===== config.mk =====
export PLATFORM = ihp-sg13g2
export DESIGN_NAME = sync_fifo_param_flat
export DESIGN_NICKNAME = d
export VERILOG_FILES = /design/src/rtl/fifo_pkg.sv /design/src/rtl/sync_fifo_param_if.sv /design/src/rtl/fifo_ram.sv /design/src/rtl/sync_fifo_param.sv /design/src/flat_wrapper.sv
export SDC_FILE = /design/constraint.sdc
export NUM_CORES = 1
export LEC_CHECK = 0
export ABC_AREA = 1
export BUFFER_PORTS_ARGS = -buffer_cell sg13g2_buf_2
export CAP_MARGIN = 15
export CORE_ASPECT_RATIO = 0.8
export CORE_UTILIZATION = 50
export CTS_BUF_LIST = sg13g2_buf_4
export CTS_CLUSTER_DIAMETER = 30
export CTS_CLUSTER_SIZE = 8
export DETAILED_ROUTE_END_ITERATION = 8
export PLACE_DENSITY = 0.69
export SLEW_MARGIN = 20
export SYNTH_ARGS = -nofsm -noshare
export SYNTH_HDL_FRONTEND = slang
export SYNTH_SLANG_ARGS = --single-unit
export TNS_END_PERCENT = 1

===== constraint.sdc =====
create_clock -name clk -period 2.2 [get_ports clk]
set_clock_uncertainty 0.05 [all_clocks]
set_input_delay 0.33 -clock clk [delete_from_list [all_inputs] [get_ports clk]]
set_output_delay 0.33 -clock clk [all_outputs]
set_load 0.02 [all_outputs]

===== src/rtl/fifo_pkg.sv =====
// Shared types and sizing helpers for the parametrised synchronous FIFO.
package fifo_pkg;

    // Read-port behaviour: registered read or first-word-fall-through.
    typedef enum logic [0:0] {
        FIFO_STD  = 1'b0,
        FIFO_FWFT = 1'b1
    } fifo_mode_e;

    // Transaction field widths shared with the verification environment.
    localparam int unsigned DEF_WIDTH = 8;
    localparam int unsigned DEF_DEPTH = 16;

    // Occupancy counter width: must represent 0..depth inclusive.
    function automatic int unsigned cnt_width(input int unsigned depth);
        return $clog2(depth + 1);
    endfunction

endpackage


===== src/rtl/sync_fifo_param_if.sv =====
// Producer/consumer handshake bundle for sync_fifo_param.
interface sync_fifo_param_if #(
    parameter int unsigned WIDTH = fifo_pkg::DEF_WIDTH,
    parameter int unsigned DEPTH = fifo_pkg::DEF_DEPTH
);
    localparam int unsigned CW = fifo_pkg::cnt_width(DEPTH);

    logic [WIDTH-1:0] data_in;
    logic             wr_en;
    logic             rd_en;
    logic [WIDTH-1:0] data_out;
    logic             full;
    logic             empty;
    logic             almost_full;
    logic             almost_empty;
    logic [CW-1:0]    fifo_cnt;
    logic             overflow;
    logic             underflow;

    // Side that drives requests into the FIFO.
    modport master (
        output data_in, wr_en, rd_en,
        input  data_out, full, empty, almost_full, almost_empty, fifo_cnt, overflow, underflow
    );

    // The FIFO itself.
    modport slave (
        input  data_in, wr_en, rd_en,
        output data_out, full, empty, almost_full, almost_empty, fifo_cnt, overflow, underflow
    );

endinterface


===== src/rtl/fifo_ram.sv =====
// DEPTH x WIDTH storage: synchronous write, asynchronous read. Not reset.
module fifo_ram #(
    parameter int unsigned WIDTH = 8,
    parameter int unsigned DEPTH = 16,
    parameter int unsigned AW    = 4
) (
    input  logic             clk,
    input  logic             we,
    input  logic [AW-1:0]    waddr,
    input  logic [WIDTH-1:0] wdata,
    input  logic [AW-1:0]    raddr,
    output logic [WIDTH-1:0] rdata
);
    logic [WIDTH-1:0] mem [DEPTH];

    // Write port; a same-address read this cycle still sees the old word.
    always_ff @(posedge clk) begin
        if (we) begin
            mem[waddr] <= wdata;
        end
    end

    assign rdata = mem[raddr];

endmodule


===== src/rtl/sync_fifo_param.sv =====
// Parametrised single-clock FIFO with programmable thresholds, error pulses and
// selectable registered / first-word-fall-through read port.
module sync_fifo_param
    import fifo_pkg::*;
#(
    parameter int unsigned WIDTH     = DEF_WIDTH,
    parameter int unsigned DEPTH     = DEF_DEPTH,
    parameter int unsigned AF_THRESH = DEPTH - 2,
    parameter int unsigned AE_THRESH = 2,
    parameter fifo_mode_e  MODE      = FIFO_STD
) (
    input logic              clk,
    input logic              rst_n,
    sync_fifo_param_if.slave bus
);
    localparam int unsigned CW = cnt_width(DEPTH);
    localparam int unsigned PW = (DEPTH > 1) ? $clog2(DEPTH) : 1;

    if (DEPTH < 2) begin : g_bad_depth
        $error("sync_fifo_param: DEPTH must be >= 2");
    end
    if (!(AE_THRESH < AF_THRESH && AF_THRESH <= DEPTH)) begin : g_bad_thresh
        $error("sync_fifo_param: need AE_THRESH < AF_THRESH <= DEPTH");
    end

    logic [PW-1:0]    wr_ptr_q, wr_ptr_d, rd_ptr_q, rd_ptr_d;
    logic [CW-1:0]    cnt_q, cnt_d;
    logic             full_q, empty_q, af_q, ae_q, ovf_q, unf_q;
    logic [WIDTH-1:0] dout_q, rd_data;
    logic             wr_acc, rd_acc;

    fifo_ram #(
        .WIDTH (WIDTH),
        .DEPTH (DEPTH),
        .AW    (PW)
    ) u_ram (
        .clk   (clk),
        .we    (wr_acc),
        .waddr (wr_ptr_q),
        .wdata (bus.data_in),
        .raddr (rd_ptr_q),
        .rdata (rd_data)
    );

    // Accept decisions, pointer wrap and occupancy update from registered state.
    always_comb begin
        rd_acc   = rst_n & bus.rd_en & ~empty_q;
        wr_acc   = rst_n & bus.wr_en & (~full_q | rd_acc);
        wr_ptr_d = wr_ptr_q;
        rd_ptr_d = rd_ptr_q;
        cnt_d    = cnt_q;
        if (wr_acc) begin
            wr_ptr_d = (wr_ptr_q == PW'(DEPTH - 1)) ? '0 : wr_ptr_q + PW'(1);
        end
        if (rd_acc) begin
            rd_ptr_d = (rd_ptr_q == PW'(DEPTH - 1)) ? '0 : rd_ptr_q + PW'(1);
        end
        unique case ({wr_acc, rd_acc})
            2'b10:   cnt_d = cnt_q + CW'(1);
            2'b01:   cnt_d = cnt_q - CW'(1);
            default: cnt_d = cnt_q;
        endcase
    end

    // State, flags derived from the next count, and the read data register.
    always_ff @(posedge clk) begin
        if (!rst_n) begin
            wr_ptr_q <= '0;
            rd_ptr_q <= '0;
            cnt_q    <= '0;
            full_q   <= 1'b0;
            empty_q  <= 1'b1;
            af_q     <= (AF_THRESH == 0);
            ae_q     <= 1'b1;
            ovf_q    <= 1'b0;
            unf_q    <= 1'b0;
            dout_q   <= '0;
        end else begin
            wr_ptr_q <= wr_ptr_d;
            rd_ptr_q <= rd_ptr_d;
            cnt_q    <= cnt_d;
            full_q   <= (cnt_d == CW'(DEPTH));
            empty_q  <= (cnt_d == '0);
            af_q     <= (32'(cnt_d) >= AF_THRESH);
            ae_q     <= (32'(cnt_d) <= AE_THRESH);
            ovf_q    <= bus.wr_en & ~wr_acc;
            unf_q    <= bus.rd_en & ~rd_acc;
            if (rd_acc) begin
                dout_q <= rd_data;
            end
        end
    end

    // FWFT shows the head word directly; while empty it falls back to the last
    // popped word so the output never goes X once anything has been written.
    assign bus.data_out     = (MODE == FIFO_FWFT && !empty_q) ? rd_data : dout_q;
    assign bus.full         = full_q;
    assign bus.empty        = empty_q;
    assign bus.almost_full  = af_q;
    assign bus.almost_empty = ae_q;
    assign bus.fifo_cnt     = cnt_q;
    assign bus.overflow     = ovf_q;
    assign bus.underflow    = unf_q;

endmodule


===== src/flat_wrapper.sv =====
// flat-port wrapper written by rule: the top's interface ports become plain ports
module sync_fifo_param_flat import fifo_pkg::*;
#(
    parameter int unsigned WIDTH     = DEF_WIDTH,
    parameter int unsigned DEPTH     = DEF_DEPTH,
    parameter int unsigned AF_THRESH = DEPTH - 2,
    parameter int unsigned AE_THRESH = 2,
    parameter fifo_mode_e  MODE      = FIFO_STD
)
  (clk, rst_n, bus_data_in, bus_wr_en, bus_rd_en, bus_data_out, bus_full, bus_empty, bus_almost_full, bus_almost_empty, bus_fifo_cnt, bus_overflow, bus_underflow);
  sync_fifo_param_if #(.WIDTH(WIDTH), .DEPTH(DEPTH)) bus_i ();
  input logic clk;
  input logic rst_n;
  input wire logic [$bits(bus_i.data_in)-1:0] bus_data_in;
  input wire logic [$bits(bus_i.wr_en)-1:0] bus_wr_en;
  input wire logic [$bits(bus_i.rd_en)-1:0] bus_rd_en;
  output wire logic [$bits(bus_i.data_out)-1:0] bus_data_out;
  output wire logic [$bits(bus_i.full)-1:0] bus_full;
  output wire logic [$bits(bus_i.empty)-1:0] bus_empty;
  output wire logic [$bits(bus_i.almost_full)-1:0] bus_almost_full;
  output wire logic [$bits(bus_i.almost_empty)-1:0] bus_almost_empty;
  output wire logic [$bits(bus_i.fifo_cnt)-1:0] bus_fifo_cnt;
  output wire logic [$bits(bus_i.overflow)-1:0] bus_overflow;
  output wire logic [$bits(bus_i.underflow)-1:0] bus_underflow;
  assign bus_i.data_in = bus_data_in;
  assign bus_i.wr_en = bus_wr_en;
  assign bus_i.rd_en = bus_rd_en;
  assign bus_data_out = bus_i.data_out;
  assign bus_full = bus_i.full;
  assign bus_empty = bus_i.empty;
  assign bus_almost_full = bus_i.almost_full;
  assign bus_almost_empty = bus_i.almost_empty;
  assign bus_fifo_cnt = bus_i.fifo_cnt;
  assign bus_overflow = bus_i.overflow;
  assign bus_underflow = bus_i.underflow;
  sync_fifo_param #(.WIDTH(WIDTH), .DEPTH(DEPTH), .AF_THRESH(AF_THRESH), .AE_THRESH(AE_THRESH), .MODE(MODE)) u_core (.clk(clk), .rst_n(rst_n), .bus(bus_i));
endmodule

Word-level counts from Yosys, hierarchy flattened
Memories as Yosys holds them, arrays and structs flattened. A register that Yosys moved wholly into a read port is not among the register bits. Cells that the tools add are included.

Bits in writable memories: 128. Bits of input ports: 12. Output and inout bits: 19. Bits in registers: 19. Memories: 1. Logic and storage cells: 39.

Memory list: u_core.u_ram.mem (words 16, bits a word 8, rd ports 1, clocked after memory_dff 1, wr ports 1, line fifo_ram.sv:14) `logic [WIDTH-1:0] mem [DEPTH];`.

Bitwise logic cells: 11. Add/sub/neg operators: 4. Muxes and demuxes: 5. Reductions and logical operators: 2. Equality and inequality tests: 5. $lt $le $gt $ge: 2.

Operators with widths (count): $pmux 5 s2 (1); $add 4x1->4 const B (2); $eq 4x4->1 const B (2); $mux 4 (2); $and 1x1->1 (6); $add 5x1->5 const B (1); $eq 5x5->1 const B (1); $ge 5x4->1 const B (1); $le 5x2->1 const B (1); $logic_not 5->1 (1); $sub 5x1->5 const B (1); $not 1->1 (4); $eq 2x1->1 const B (1); $eq 2x2->1 const B (1); $mux 1 (2); $logic_not 1->1 (1); $or 1x1->1 (1).

Logic depth before layout (Yosys ltp)
Gate-level depths: netlist (run 1).

Word-level depth: 7. Gate-level depth with buffers: 16. Mapped depth without buffers: 15.

Cells and area by module
From an unflattened synthesis (run 1), not the netlist that was laid out.

Cells, all modules: 932. Area total of the unflattened synthesis: 14159.6 µm².

Modules (own cells, without submodules): fifo_ram (area an instance 11737.4 µm², sequential area each 6270.6 µm², cells an instance 773, instances 1); sync_fifo_param (area an instance 2422.2 µm², sequential area each 1322.7 µm², cells an instance 159, instances 1).

Worst setup path before layout (run 1)
OpenSTA, ideal clock, no wires.

Kind: input to register. Start: input port bus_rd_en. End: memory u_core.u_ram.mem[10][7]. Slack: 760 ps. Path buffers: 3. Arrival: 1264 ps. Stages on the path: 13. Library setup time: 126 ps. Required time: 2024 ps. Cells stage by stage: nand2_2 -> nor2b_2 -> buf_8 -> inv_8 -> o21ai_1 -> nand2_2 -> inv_2 -> and3_1 -> buf_4 -> nand2_2 -> buf_8 -> nand2_1 -> o21ai_1.

Cells in the longest elaborated chain, start to end: 6.

RTL lines: from (decl) (line flat_wrapper.sv:16) `input wire logic [$bits(bus_i.rd_en)-1:0] bus_rd_en;`; $and 1x1->1 (2 in a row) (line sync_fifo_param.sv:47) `rd_acc = rst_n & bus.rd_en & ~empty_q;`; $or 1x1->1 (line sync_fifo_param.sv:48) `wr_acc = rst_n & bus.wr_en & (~full_q | rd_acc);`; $and 1x1->1 (line sync_fifo_param.sv:48); $mux 1 (line fifo_ram.sv:18) `if (we) begin`; $mux 1 (not written as such) (line fifo_ram.sv:19) `mem[waddr] <= wdata;`; to (decl) (line fifo_ram.sv:14).

No other way between the ends.

==> tab_implementation.tex, run 1 <==
\begin{tabular}{lr}
\hline
Metric & Value \\
\hline
\multicolumn{2}{l}{\textbf{Pwr}} \\
\quad IR drop worst, VDD & 0.00528 V \\
\quad Switching power total & 1040 uW \\
\quad Internal power & around 5000 uW \\
\quad Part of the power in the clock network & 25.6\% \\
\quad Switching fraction of total power & around 17\% \\
\quad Cell area power density & 389 nW/um\^{}2 \\
\quad Standby leakage power & between 0.7 and 0.8 uW \\
\quad Flop pwr share & 67.5\% \\
\quad Power share of the combinational group & slightly below 7\% \\
\multicolumn{2}{l}{\textbf{Placed design}} \\
\quad Estimated wirelength of the detail-placed design & 19200 um \\
\quad Global placement routability congestion & 0.471 \\
\quad Cell area after placement & 14800 um\^{}2 \\
\quad Number of cells in the design after placement & 1023 \\
\quad Port bufs & 30 \\
\multicolumn{2}{l}{\textbf{CTS}} \\
\quad Clock root buffer & sg13g2\_buf\_4 \\
\quad Post-CTS setup repair buffer count & 0 \\
\quad Cts repair resizes & 0 \\
\quad Clock insertion delay at the later pin of the skew report & 0.39 ns \\
\quad CTS H-Tree Depth & 5 \\
\quad TritonCTS clock tree & built \\
\quad Clock transition time at the flip-flop clock pins of the worst setup and hold paths & approximately 0.040 ns \\
\quad Clock Sink Count & 155 \\
\quad Cts-stage hold buffer count & 0 \\
\quad Total clock buffers created by CTS & 49 \\
\quad Clock buffer depth & 3 \\
\multicolumn{2}{l}{\textbf{Timing}} \\
\quad Number of max-fanout violations in the final report & 1 \\
\quad Minimum clock period after layout & 1.75 ns \\
\quad Slew at the pin closest to its max-slew limit & 0.385 ns \\
\quad Count of final max-slew check failures & 0 \\
\quad Hold Violations, Final & 0 \\
\quad Worst slew margin & 84.7\% \\
\quad Setup violations, final & 0 \\
\quad Fin crit share & around four fifths \\
\quad Unrepaired setup endpoints after global routing & false \\
\quad Timing-limited maximum frequency & 571 MHz \\
\quad Hold Worst Slack & 0.0619 ns \\
\quad Sum Neg Setup Slack & 0 ns \\
\multicolumn{2}{l}{\textbf{Worst setup path}} \\
\quad Cell occurring most often along the worst timing path & sg13g2\_a21oi\_1 \\
\quad Chain of cells forming the critical path & inv\_1, nor2\_1, buf\_1, buf\_1, a21oi\_1, nand3\_1, nand3\_1, a21oi\_1, a21oi\_1, nor2\_1 \\
\quad Maximum single-stage delay on the critical path & about 0.33 ns \\
\quad CP arrival & 1.96 ns \\
\quad Type of the worst setup path & flip-flop to flip-flop \\
\quad CP startpoint kind & flip-flop \\
\quad Worst Path Max Fanout & 7 \\
\quad Standard cell with the maximum stage delay on the critical path & sg13g2\_nor2\_1 \\
\quad Critical path capture point type & flip-flop \\
\quad Required time worst endpoint & 2.41 ns \\
\multicolumn{2}{l}{\textbf{GRT}} \\
\quad Initial antenna violation count & 0 \\
\quad Maximum number of pins on one net before global-route repair & 17 \\
\quad Global-route usage over all layers & under 10\% \\
\quad Total congestion overflow & 0 \\
\quad Vias in the first global route & 6165 \\
\quad Wire length of the first global-routing pass & between 30000 and 40000 um \\
\multicolumn{2}{l}{\textbf{Logic synthesis}} \\
\quad Number of instances in the synthesized netlist & 810 \\
\quad Compound-cell area share of the yosys netlist & 14.2\% \\
\quad Share of synthesized area occupied by flip-flops and latches & 56.9\% \\
\quad Main combinational cell family by area after synthesis & simple AND/OR/NAND/NOR gates \\
\quad Yosys reg bits & $\sim$160 \\
\quad Share of cell area taken by muxes after synthesis & 0.272\% \\
\quad Post-Syn Area per Cell & 16.5 um\^{}2 \\
\quad Synth warn & 1 \\
\quad Number of unique standard cell types used by synthesis & 32 \\
\quad Basic-gate share of the synthesized area counting and, or, nand and nor cells & between 20 and 25\% \\
\quad Post-synthesis share of cell area spent on xor and xnor gates & 0.435\% \\
\quad Area of the mapped netlist & 13300 um\^{}2 \\
\multicolumn{2}{l}{\textbf{Finish}} \\
\quad Share of cells above drive strength 1 & 10.6\% \\
\quad Area growth from synthesis to layout & 16.2\% \\
\quad Final antenna diode count & 0 \\
\quad Final design instance area without fill & 15500 um\^{}2 \\
\quad Total Nets Final & 1086 \\
\quad Cell Count, Final, Fillers Out & 1077 \\
\multicolumn{2}{l}{\textbf{Floorplan}} \\
\quad Die outline area & 39400 um\^{}2 \\
\quad Well-tap cell count & 0 \\
\quad IO Pins & 31 \\
\quad Die boundary width & 218 um \\
\quad Number of rows in the core area & 38 \\
\quad Effective utilization at floorplan & 51.0\% \\
\quad Die extent in y & about 180 um \\
\quad Standard cell core area & 26100 um\^{}2 \\
\multicolumn{2}{l}{\textbf{Routing}} \\
\quad Final routed DRC violation total & 0 \\
\quad Starting DRC count in detailed routing & 277 \\
\quad Antenna Violating Nets Remaining & 0 \\
\quad Total iterations of the first detailed-routing run & 4 \\
\quad Metal3 wire length & approximately 12000 um \\
\quad Via density & 5.58 \\
\quad Routed Metal4 length & $\sim$740 um \\
\quad Post-detailed-route wirelength per cell & roughly 24 um \\
\quad Wire length on Metal2 & about 12000 um \\
\quad Final Routed Wirelength & 25400 um \\
\quad Total number of vias & between 6000 and 7000 \\
\multicolumn{2}{l}{\textbf{Run}} \\
\quad Count of maximum capacitance violations & 0 \\
\multicolumn{2}{l}{\textbf{Outcome}} \\
\quad Failing checks & fanout limit \\
\quad Run status & complete, but fails checks \\
\multicolumn{2}{l}{\textbf{Worst hold path}} \\
\quad Hold crit path type & primary input to flip-flop \\
\hline
\end{tabular}
placed cells by master (no fill, tap or decap):
cell             netlist  routed
sg13g2_nand2_1       163     163
sg13g2_dfrbpq_1      155     155
sg13g2_tiehi           1     155
sg13g2_o21ai_1       132     132
sg13g2_buf_1          34      80
sg13g2_nand3_1        68      68
sg13g2_nand2b_1       50      50
sg13g2_buf_4           8      49
sg13g2_a21oi_1        48      48
sg13g2_nor2_1         37      37
sg13g2_inv_1          28      33
sg13g2_buf_2           5      33
sg13g2_nand2_2        16      16
sg13g2_a221oi_1       10      10
sg13g2_a22oi_1         8       8
sg13g2_nor2b_1         7       7
sg13g2_nor3_1          7       7
sg13g2_nor2_2          6       6
sg13g2_inv_2           3       3
sg13g2_xnor2_1         3       3
sg13g2_inv_4           2       2
sg13g2_mux2_1          2       2
sg13g2_a21oi_2         2       2
sg13g2_nor2b_2         1       1
sg13g2_inv_8           1       1
sg13g2_nor3_2          1       1
sg13g2_and3_1          1       1
sg13g2_xor2_1          1       1
sg13g2_and2_1          1       1
sg13g2_nand4_1         1       1
sg13g2_nand3b_1        1       1
cell usage after synthesis:
cell type | count | area share (%)
sg13g2_inv_4 | 2 | 0.16
sg13g2_xor2_1 | 1 | 0.11
sg13g2_buf_8 | 7 | 1.2
sg13g2_a22oi_1 | 8 | 0.65
sg13g2_inv_1 | 28 | 1.1
sg13g2_nor2_1 | 37 | 2.0
sg13g2_nand2b_1 | 50 | 3.4
sg13g2_xnor2_1 | 3 | 0.33
sg13g2_o21ai_1 | 132 | 9.0
sg13g2_nor2b_1 | 7 | 0.48
sg13g2_buf_1 | 34 | 1.8
sg13g2_nand3_1 | 68 | 4.6
sg13g2_tiehi | 1 | 0.054
sg13g2_nand3b_1 | 1 | 0.095
sg13g2_buf_2 | 5 | 0.34
sg13g2_buf_4 | 8 | 0.87
sg13g2_and2_1 | 1 | 0.068
sg13g2_nand2_1 | 163 | 8.9
sg13g2_a21oi_1 | 48 | 3.3
sg13g2_nor3_2 | 1 | 0.12
sg13g2_nand4_1 | 1 | 0.082
sg13g2_inv_2 | 3 | 0.16
sg13g2_nand2_2 | 16 | 1.3
sg13g2_nor2_2 | 6 | 0.49
sg13g2_inv_8 | 1 | 0.14
sg13g2_mux2_1 | 2 | 0.27
sg13g2_nor3_1 | 7 | 0.48
sg13g2_nor2b_2 | 1 | 0.095
sg13g2_a21oi_2 | 2 | 0.22
sg13g2_dfrbpq_1 | 155 | 57
sg13g2_and3_1 | 1 | 0.095
sg13g2_a221oi_1 | 10 | 1.1
sequential cells by signal, summed over array words and instances (netlist names), 4 cells and up:
| name | flops |
|---|---|
| u_core.wr_ptr_q | 4 |
| u_core.u_ram.mem | 128 |
| u_core.bus.data_out | 8 |
| u_core.bus.fifo_cnt | 5 |
| u_core.rd_ptr_q | 4 |
worst max-delay path, delay by kind of cell (launching register included):
kind            cells  cell delay [ns]
compound gates      3             0.27
buf+inv             3             0.49
flops               1             0.20
simple gates        4             0.60
kinds of logic after synthesis:
family,after synthesis
xor+xnor,4
other cells,1
buf+inv,88
flops,155
mux,2
simple gates,360
compound gates,200
area by class of cell:
cell class                 count  area, um^2
clock buffer                  49         711
clock inverter                 5        27.2
fill                        1428       10600
inverter                      34         214
multi-input combinational    566        4950
sequential                   155        7590
tie                          155        1120
timing repair buffer         113         880
metal layers:
metal / global-route usage, % / part of all wire [%]
Metal2: 19.5 / 49
Metal3: 15.5 / 48
Metal4: 0.0447 / 2.9
Metal5: 0 / 0.57
stage by stage:
step | setup slack [ns] | power [uW] | util, %
6_report | 0.448 | 6040 | 59.3
3_3_place_gp | 0.447 | 4530 | 56.5
5_1_grt | 0.292 | 6250 | 59.3
2_1_floorplan | 0.760 | 4400 | -
4_1_cts | 0.454 | 6040 | 59.3
3_5_place_dp | 0.397 | 4530 | 56.5
power by group through the flow:
stage / combinational, uW / sequential (uW) / clock, uW
2_1_floorplan: 284 / 4120 / 0
3_3_place_gp: 405 / 4120 / 0
3_5_place_dp: 410 / 4120 / 0
4_1_cts: 412 / 4080 / 1550
5_1_grt: 472 / 4090 / 1690
6_report: 417 / 4080 / 1540
worst paths after layout:
kind / start / end / slack, ns / cells past startpoint
worst max-delay path: u_core.rd_ptr_q[1]$_SDFFE_PN0P_ / u_core.bus.data_out[4]$_SDFFE_PN0P_ / 0.45 / 10
worst min-delay path: bus_rd_en / u_core.bus.underflow$_SDFF_PN0_ / 0.06 / 3
worst max register to register: u_core.rd_ptr_q[1]$_SDFFE_PN0P_ / u_core.bus.data_out[4]$_SDFFE_PN0P_ / 0.45 / 10
worst min register to register: u_core.u_ram.mem[0][6]$_DFFE_PP_ / u_core.u_ram.mem[0][6]$_DFFE_PP_ / 0.24 / 2
(Power assumes the default switching activity.)
==> run 2, diff against run 1 <==
==> constraint.sdc (replaced) <==
create_clock -name clk -period 1.7 [get_ports clk]
set_clock_uncertainty 0.05 [all_clocks]
set_input_delay 0.255 -clock clk [delete_from_list [all_inputs] [get_ports clk]]
set_output_delay 0.255 -clock clk [all_outputs]
set_load 0.02 [all_outputs]
==> run 2 against run 1 <==
  * The flow still finishes with violations (fanout limit)
  * Via count increased by 0.73%
  * Worst hold slack improved by 0.021 ns
  * Critical path depth increased by 4
  * Global-route usage increased by 0.081 points
  * Setup slack worse by 0.38 ns
  * Core utilization grew 1.1 points
  * Flip-flop and latch count unchanged
  * Register-to-register slack worse by 0.26 ns
  * Clock power is 29% higher
  * Final area grew 1.9%
  * Critical endpoint is now u_core.bus.full$_SDFF_PN0_
  * Highest routed layer unchanged
==> tab_implementation.tex, run 2 (synthesis results as in run 1) <==
\begin{tabular}{lr}
\hline
Metric & Value \\
\hline
\multicolumn{2}{l}{\textbf{Routing}} \\
\quad Via density & 5.52 \\
\quad Starting DRC count in detailed routing & 255 \\
\quad Total iterations of the first detailed-routing run & 5 \\
\quad Final routed DRC violation total & 0 \\
\quad Total number of vias & 6051 \\
\quad Post-detailed-route wirelength per cell & between 20 and 25 um \\
\quad Final Routed Wirelength & 25400 um \\
\quad Antenna Violating Nets Remaining & 0 \\
\multicolumn{2}{l}{\textbf{Run}} \\
\quad Count of maximum capacitance violations & 0 \\
\multicolumn{2}{l}{\textbf{Worst setup path}} \\
\quad Type of the worst setup path & primary input to flip-flop \\
\quad CP startpoint kind & primary input \\
\quad Critical path capture point type & flip-flop \\
\quad Worst Path Max Fanout & 7 \\
\quad Required time worst endpoint & between 1.5 and 2 ns \\
\quad Count of cells along the worst register-to-register path & 12 \\
\quad CP arrival & around 1.9 ns \\
\multicolumn{2}{l}{\textbf{CTS}} \\
\quad Clock insertion delay at the later pin of the skew report & roughly 0.39 ns \\
\quad Clock root buffer & sg13g2\_buf\_4 \\
\quad CTS H-Tree Depth & 5 \\
\quad TritonCTS clock tree & built \\
\quad Clock transition time at the flip-flop clock pins of the worst setup and hold paths & roughly 0.04 ns \\
\quad Total clock buffers created by CTS & 49 \\
\quad Clock buffer depth & 3 \\
\quad Clock Sink Count & roughly 160 \\
\multicolumn{2}{l}{\textbf{Finish}} \\
\quad Total Nets Final & 1105 \\
\quad Number of fill cells in the layout & 1402 \\
\quad Most used cells in the layout excluding fill and tap cells & sg13g2\_nand2\_1 (161), sg13g2\_dfrbpq\_1 (155), sg13g2\_tiehi (155) \\
\quad Area growth from synthesis to layout & 18.4\% \\
\quad Final antenna diode count & 0 \\
\quad Share of cells above drive strength 1 & 12.9\% \\
\quad Flip-flop count of the largest register, all copies and words added & 128 \\
\quad Most common library cell in the layout ignoring fill and taps & sg13g2\_nand2\_1 \\
\quad Register with the most flip-flops & u\_core.u\_ram.mem \\
\quad Utilization after layout & 60.5\% \\
\multicolumn{2}{l}{\textbf{Floorplan}} \\
\quad Standard cell core area & 26100 um\^{}2 \\
\quad IO Pins & 31 \\
\quad Number of rows in the core area & 38 \\
\quad Well-tap cell count & 0 \\
\quad Die outline area & 39400 um\^{}2 \\
\quad Effective utilization at floorplan & 51.0\% \\
\quad Die boundary width & roughly 220 um \\
\quad Die extent in y & between 150 and 200 um \\
\multicolumn{2}{l}{\textbf{Timing}} \\
\quad Number of max-fanout violations in the final report & 1 \\
\quad Sum Neg Setup Slack & 0 ns \\
\quad Worst slew margin & around nine tenths \\
\quad Minimum clock period after layout & between 1.5 and 2 ns \\
\quad Timing-limited maximum frequency & 612 MHz \\
\quad Hold Violations, Final & 0 \\
\quad Unrepaired setup endpoints after global routing & true \\
\quad Final critical-path setup slack & 0.0662 ns \\
\quad Count of final max-slew check failures & 0 \\
\quad Slew at the pin closest to its max-slew limit & 0.267 ns \\
\quad Setup violations, final & 0 \\
\quad Fin crit share & 96.1\% \\
\multicolumn{2}{l}{\textbf{Outcome}} \\
\quad Failing checks & fanout limit \\
\quad Run status & complete, but fails checks \\
\multicolumn{2}{l}{\textbf{Placed design}} \\
\quad Port bufs & 30 \\
\quad Global placement routability congestion & 0.479 \\
\quad Estimated wirelength of the detail-placed design & 19400 um \\
\quad Pre-CTS worst setup slack & roughly 0.0030 ns \\
\multicolumn{2}{l}{\textbf{GRT}} \\
\quad Vias in the first global route & 6240 \\
\quad Wire length of the first global-routing pass & 40200 um \\
\quad Total congestion overflow & 0 \\
\quad Initial antenna violation count & 0 \\
\quad Global-route usage over all layers & 8.75\% \\
\quad Maximum number of pins on one net before global-route repair & 17 \\
\multicolumn{2}{l}{\textbf{Pwr}} \\
\quad Power, Total & 7810 uW \\
\quad Cell area power density & 494 nW/um\^{}2 \\
\quad Standby leakage power & 0.713 uW \\
\quad IR drop worst, VDD & 0.0121 V \\
\multicolumn{2}{l}{\textbf{Worst hold path}} \\
\quad Hold crit path type & primary input to flip-flop \\
\quad Hold-critical path depth & 3 \\
\hline
\end{tabular}
run 2: changes by cell type in the layout (fill, tap and decap cells not counted), sizes merged:
| cell | delta |
|---|---|
| buf | +16 |
| dlygate4sd3 | +3 |
run 2: final timing paths:
check                                      end  slack (ns)                              from
max reg2reg         u_core.bus.full$_SDFF_PN0_        0.19       u_core.bus.empty$_SDFF_PN1_
max                 u_core.bus.full$_SDFF_PN0_        0.07                             rst_n
min reg2reg   u_core.u_ram.mem[1][5]$_DFFE_PP_        0.24  u_core.u_ram.mem[1][5]$_DFFE_PP_
min          u_core.u_ram.mem[10][2]$_DFFE_PP_        0.08                    bus_data_in[2]
run 2: cell type report:
cell class | count | area (um^2) | area share (%)
sequential | 155 | 7590 | 48.1
clock inverter | 5 | 27.2 | 0.172
inverter | 34 | 216 | 1.37
multi-input combinational | 566 | 4960 | 31.4
tie | 155 | 1120 | 7.12
clock buffer | 49 | 711 | 4.50
timing repair buffer | 132 | 1170 | 7.38
run 2: where the power goes:
part / switching, uW / internal (uW)
registers: 76.5 / 5200
clock network: 916 / 1060
logic: 343 / 211
run 2: critical path, stage by stage:
cell	delay [ns]
sg13g2_dlygate4sd3_1	0.35
sg13g2_buf_2	0.12
sg13g2_nand2_2	0.07
sg13g2_nor2b_2	0.12
sg13g2_buf_2	0.13
sg13g2_nand2_2	0.10
sg13g2_inv_1	0.10
sg13g2_nand2_1	0.08
sg13g2_nand2_1	0.07
sg13g2_xor2_1	0.09
sg13g2_a21oi_2	0.14
sg13g2_nand2_2	0.08
sg13g2_nor2_2	0.06
sg13g2_nor2b_1	0.10
run 2: timing repair:
| item | 4_1_cts | 5_1_grt |
|---|---|---|
| hold endpoints to repair | 3 | 1 |
| gates resized for setup | 0 | 6 |
| hold buffers | 2 | 1 |
| setup endpoints to repair | 0 | 6 |
| setup buffers | 0 | 1 |
run 2: per-stage QoR:
stage                     hold slack [ns]  area [um^2]  std cells
after floorplan                     0.215        14500        964
after global placement              0.226        15000       1038
after detailed placement            0.230        15000       1038
after CTS                          0.0233        15800       1094
after global routing               0.0575        15800       1096
final                              0.0826        15800       1096
run 2: per-layer routing:
layer   vias to the layer above  track usage, %  wire [um]  part of all wire, %
Metal5                        -               0          9                0.035
Metal4                        4               0        415                  1.6
Metal3                       85            15.0      11900                   47
Metal2                     2714            20.6      13100                   52
Metal1                     3248               -          -                    -
==> run 3, diff against run 2 <==
--- a/config.mk
+++ b/config.mk
@@ -8,7 +8,6 @@
 export ABC_AREA = 1
 export BUFFER_PORTS_ARGS = -buffer_cell sg13g2_buf_2
 export CAP_MARGIN = 15
-export CORE_ASPECT_RATIO = 0.8
 export CORE_UTILIZATION = 50
 export CTS_BUF_LIST = sg13g2_buf_4
 export CTS_CLUSTER_DIAMETER = 30
==> run 3 against run 2 <==
  * The run still ends with fanout limit unresolved
  * Combinational power decreased by 4.5%
  * Die area decreased by 0.18%
  * Flip-flop and latch count unchanged
  * Core utilization increased by 0.13 points
  * Sequential power about the same
  * Count of clock-buffer cells in the layout unchanged
  * Via count increased by 0.48%
  * Total power decreased by 0.25%
  * Critical path type unchanged
  * Critical endpoint is now u_core.u_ram.mem[6][5]$_DFFE_PP_
==> tab_implementation.tex, run 3 (synthesis results as in run 1) <==
\begin{tabular}{lr}
\hline
Metric & Value \\
\hline
\multicolumn{2}{l}{\textbf{Timing}} \\
\quad Hold Violations, Final & 0 \\
\quad Fin crit share & 94.7\% \\
\quad Worst slew margin & 89.3\% \\
\quad Final critical-path setup slack & slightly below 0.09 ns \\
\quad Unrepaired setup endpoints after global routing & false \\
\quad Slew at the pin closest to its max-slew limit & between 0.2 and 0.3 ns \\
\quad Sum Neg Setup Slack & 0 ns \\
\quad Hold Worst Slack & 0.0981 ns \\
\quad Timing-limited maximum frequency & 621 MHz \\
\quad Number of max-fanout violations in the final report & 1 \\
\quad Minimum clock period after layout & about 1.6 ns \\
\quad Count of final max-slew check failures & 0 \\
\quad Setup violations, final & 0 \\
\multicolumn{2}{l}{\textbf{CTS}} \\
\quad Clock Sink Count & about 160 \\
\quad Cts repair resizes & 0 \\
\quad Clock buffer depth & 3 \\
\quad Total clock buffers created by CTS & 49 \\
\quad Post-CTS setup repair buffer count & 0 \\
\quad Clock insertion delay at the later pin of the skew report & 0.40 ns \\
\quad Clock root buffer & sg13g2\_buf\_4 \\
\quad Clock transition time at the flip-flop clock pins of the worst setup and hold paths & $\sim$0.040 ns \\
\quad TritonCTS clock tree & built \\
\quad CTS H-Tree Depth & 5 \\
\multicolumn{2}{l}{\textbf{GRT}} \\
\quad Vias in the first global route & roughly 6100 \\
\quad Total congestion overflow & 0 \\
\quad Initial antenna violation count & 0 \\
\quad Wire length of the first global-routing pass & 38800 um \\
\quad Global-route usage over all layers & under 10\% \\
\quad Maximum number of pins on one net before global-route repair & 17 \\
\multicolumn{2}{l}{\textbf{Floorplan}} \\
\quad Effective utilization at floorplan & 51.6\% \\
\quad Number of rows in the core area & 42 \\
\quad Well-tap cell count & 0 \\
\quad Die boundary width & 198 um \\
\quad Standard cell core area & 25800 um\^{}2 \\
\quad IO Pins & 31 \\
\quad Die extent in y & slightly below 200 um \\
\quad Die outline area & $\sim$39000 um\^{}2 \\
\multicolumn{2}{l}{\textbf{Finish}} \\
\quad Flip-flop count of the largest register, all copies and words added & 128 \\
\quad Share of cells above drive strength 1 & 11.3\% \\
\quad Number of fill cells in the layout & 1426 \\
\quad Final antenna diode count & 0 \\
\quad Area used by multi-input combinational logic & 4950 um\^{}2 \\
\quad Most used cells in the layout excluding fill and tap cells & sg13g2\_nand2\_1 (163), sg13g2\_dfrbpq\_1 (155), sg13g2\_tiehi (155) \\
\quad Utilization after layout & 60.6\% \\
\quad Register with the most flip-flops & u\_core.u\_ram.mem \\
\quad Most common library cell in the layout ignoring fill and taps & sg13g2\_nand2\_1 \\
\quad Total Nets Final & 1099 \\
\quad Seq. cell area & 7590 um\^{}2 \\
\quad Cell Count, Final, Fillers Out & 1090 \\
\quad Area growth from synthesis to layout & 17.3\% \\
\multicolumn{2}{l}{\textbf{Worst setup path}} \\
\quad Required time worst endpoint & 1.91 ns \\
\quad CP arrival & 1.82 ns \\
\quad Reg2Reg Setup Slack & 0.15 ns \\
\quad Critical path capture point type & flip-flop \\
\quad Type of the worst setup path & primary input to flip-flop \\
\quad Chain of cells forming the critical path & dlygate4sd3\_1, buf\_2, nand2\_2, nor2b\_2, inv\_8, o21ai\_1, nand2\_2, inv\_2, and3\_1, nand2\_2, buf\_1, o21ai\_1 \\
\quad CP startpoint kind & primary input \\
\quad Worst Path Max Fanout & 8 \\
\quad Maximum single-stage delay on the critical path & 0.34 ns \\
\quad Standard cell with the maximum stage delay on the critical path & sg13g2\_dlygate4sd3\_1 \\
\quad Cell occurring most often along the worst timing path & sg13g2\_nand2\_2 \\
\quad Count of cells along the worst register-to-register path & 10 \\
\multicolumn{2}{l}{\textbf{Pwr}} \\
\quad IR drop worst, VDD & 0.00984 V \\
\quad Standby leakage power & between 0.6 and 0.7 uW \\
\quad Cell area power density & 498 nW/um\^{}2 \\
\multicolumn{2}{l}{\textbf{Placed design}} \\
\quad Pre-CTS worst setup slack & 0.0649 ns \\
\quad Port bufs & 30 \\
\quad Estimated wirelength of the detail-placed design & 18400 um \\
\quad Global placement routability congestion & 0.461 \\
\quad Number of cells in the design after placement & 1033 \\
\multicolumn{2}{l}{\textbf{Worst hold path}} \\
\quad Hold crit path type & primary input to flip-flop \\
\quad Hold-critical path depth & 3 \\
\multicolumn{2}{l}{\textbf{Routing}} \\
\quad Final Routed Wirelength & 24400 um \\
\quad Antenna Violating Nets Remaining & 0 \\
\quad Total number of vias & 6080 \\
\quad Starting DRC count in detailed routing & 366 \\
\quad Total iterations of the first detailed-routing run & 4 \\
\quad Post-detailed-route wirelength per cell & 22.4 um \\
\quad Final routed DRC violation total & 0 \\
\quad Via density & 5.58 \\
\multicolumn{2}{l}{\textbf{Outcome}} \\
\quad Run status & complete, but fails checks \\
\quad Failing checks & fanout limit \\
\multicolumn{2}{l}{\textbf{Run}} \\
\quad Count of maximum capacitance violations & 0 \\
\hline
\end{tabular}
## run 3: changes by cell type in the layout (fill, tap and decap cells not counted), sizes merged
cell,previous run,this run
buf,178,172
## run 3: path summary, 6_finish.rpt
check | from | end
min | bus_data_in[4] | u_core.u_ram.mem[13][4]$_DFFE_PP_
min reg2reg | u_core.u_ram.mem[1][5]$_DFFE_PP_ | u_core.u_ram.mem[1][5]$_DFFE_PP_
max reg2reg | u_core.bus.empty$_SDFF_PN1_ | u_core.u_ram.mem[6][5]$_DFFE_PP_
max | bus_rd_en | u_core.u_ram.mem[6][5]$_DFFE_PP_
## run 3: timing repair
| action | 4_1_cts | 5_1_grt |
|---|---|---|
| hold buffers | 3 | 0 |
| endpoints found under the setup margin | 0 | 0 |
| hold endpoints to repair | 2 | 0 |
## run 3: area by class of cell
type,instances,area share (%)
tie,155,7.19
inverter,34,1.37
multi-input combinational,566,31.6
timing repair buffer,126,6.57
clock buffer,49,4.54
sequential,155,48.5
clock inverter,5,0.174
## run 3: power breakdown
| part | total (uW) | switching, uW | internal (uW) |
|---|---|---|---|
| combinational | 529 | 321 | 207 |
| clock | 1980 | 924 | 1060 |
| sequential | 5280 | 74.5 | 5200 |
| total | 7790 | 1320 | 6470 |
## run 3: routing by layer
layer / wire [um] / up-vias / global-route usage (%)
Metal1: - / 3236 / -
Metal2: 13200 / 2719 / 21.5
Metal4: 718 / 4 / 0
Metal3: 10500 / 121 / 13.5
Metal5: 37 / - / 0
## run 3: critical path, delay by kind of cell
kind,cells,cell delay [ns]
buffers and inverters,5,0.73
and+or+nand+nor,5,0.65
AOI/OAI and AO/OA,2,0.19
## run 3: stage by stage
step           total power, uW  area [um^2]
3_3_place_gp              5840        14900
2_1_floorplan             5700        14500
6_report                  7790        15700
3_5_place_dp              5850        14900
4_1_cts                   7810        15700
5_1_grt                   8060        15700
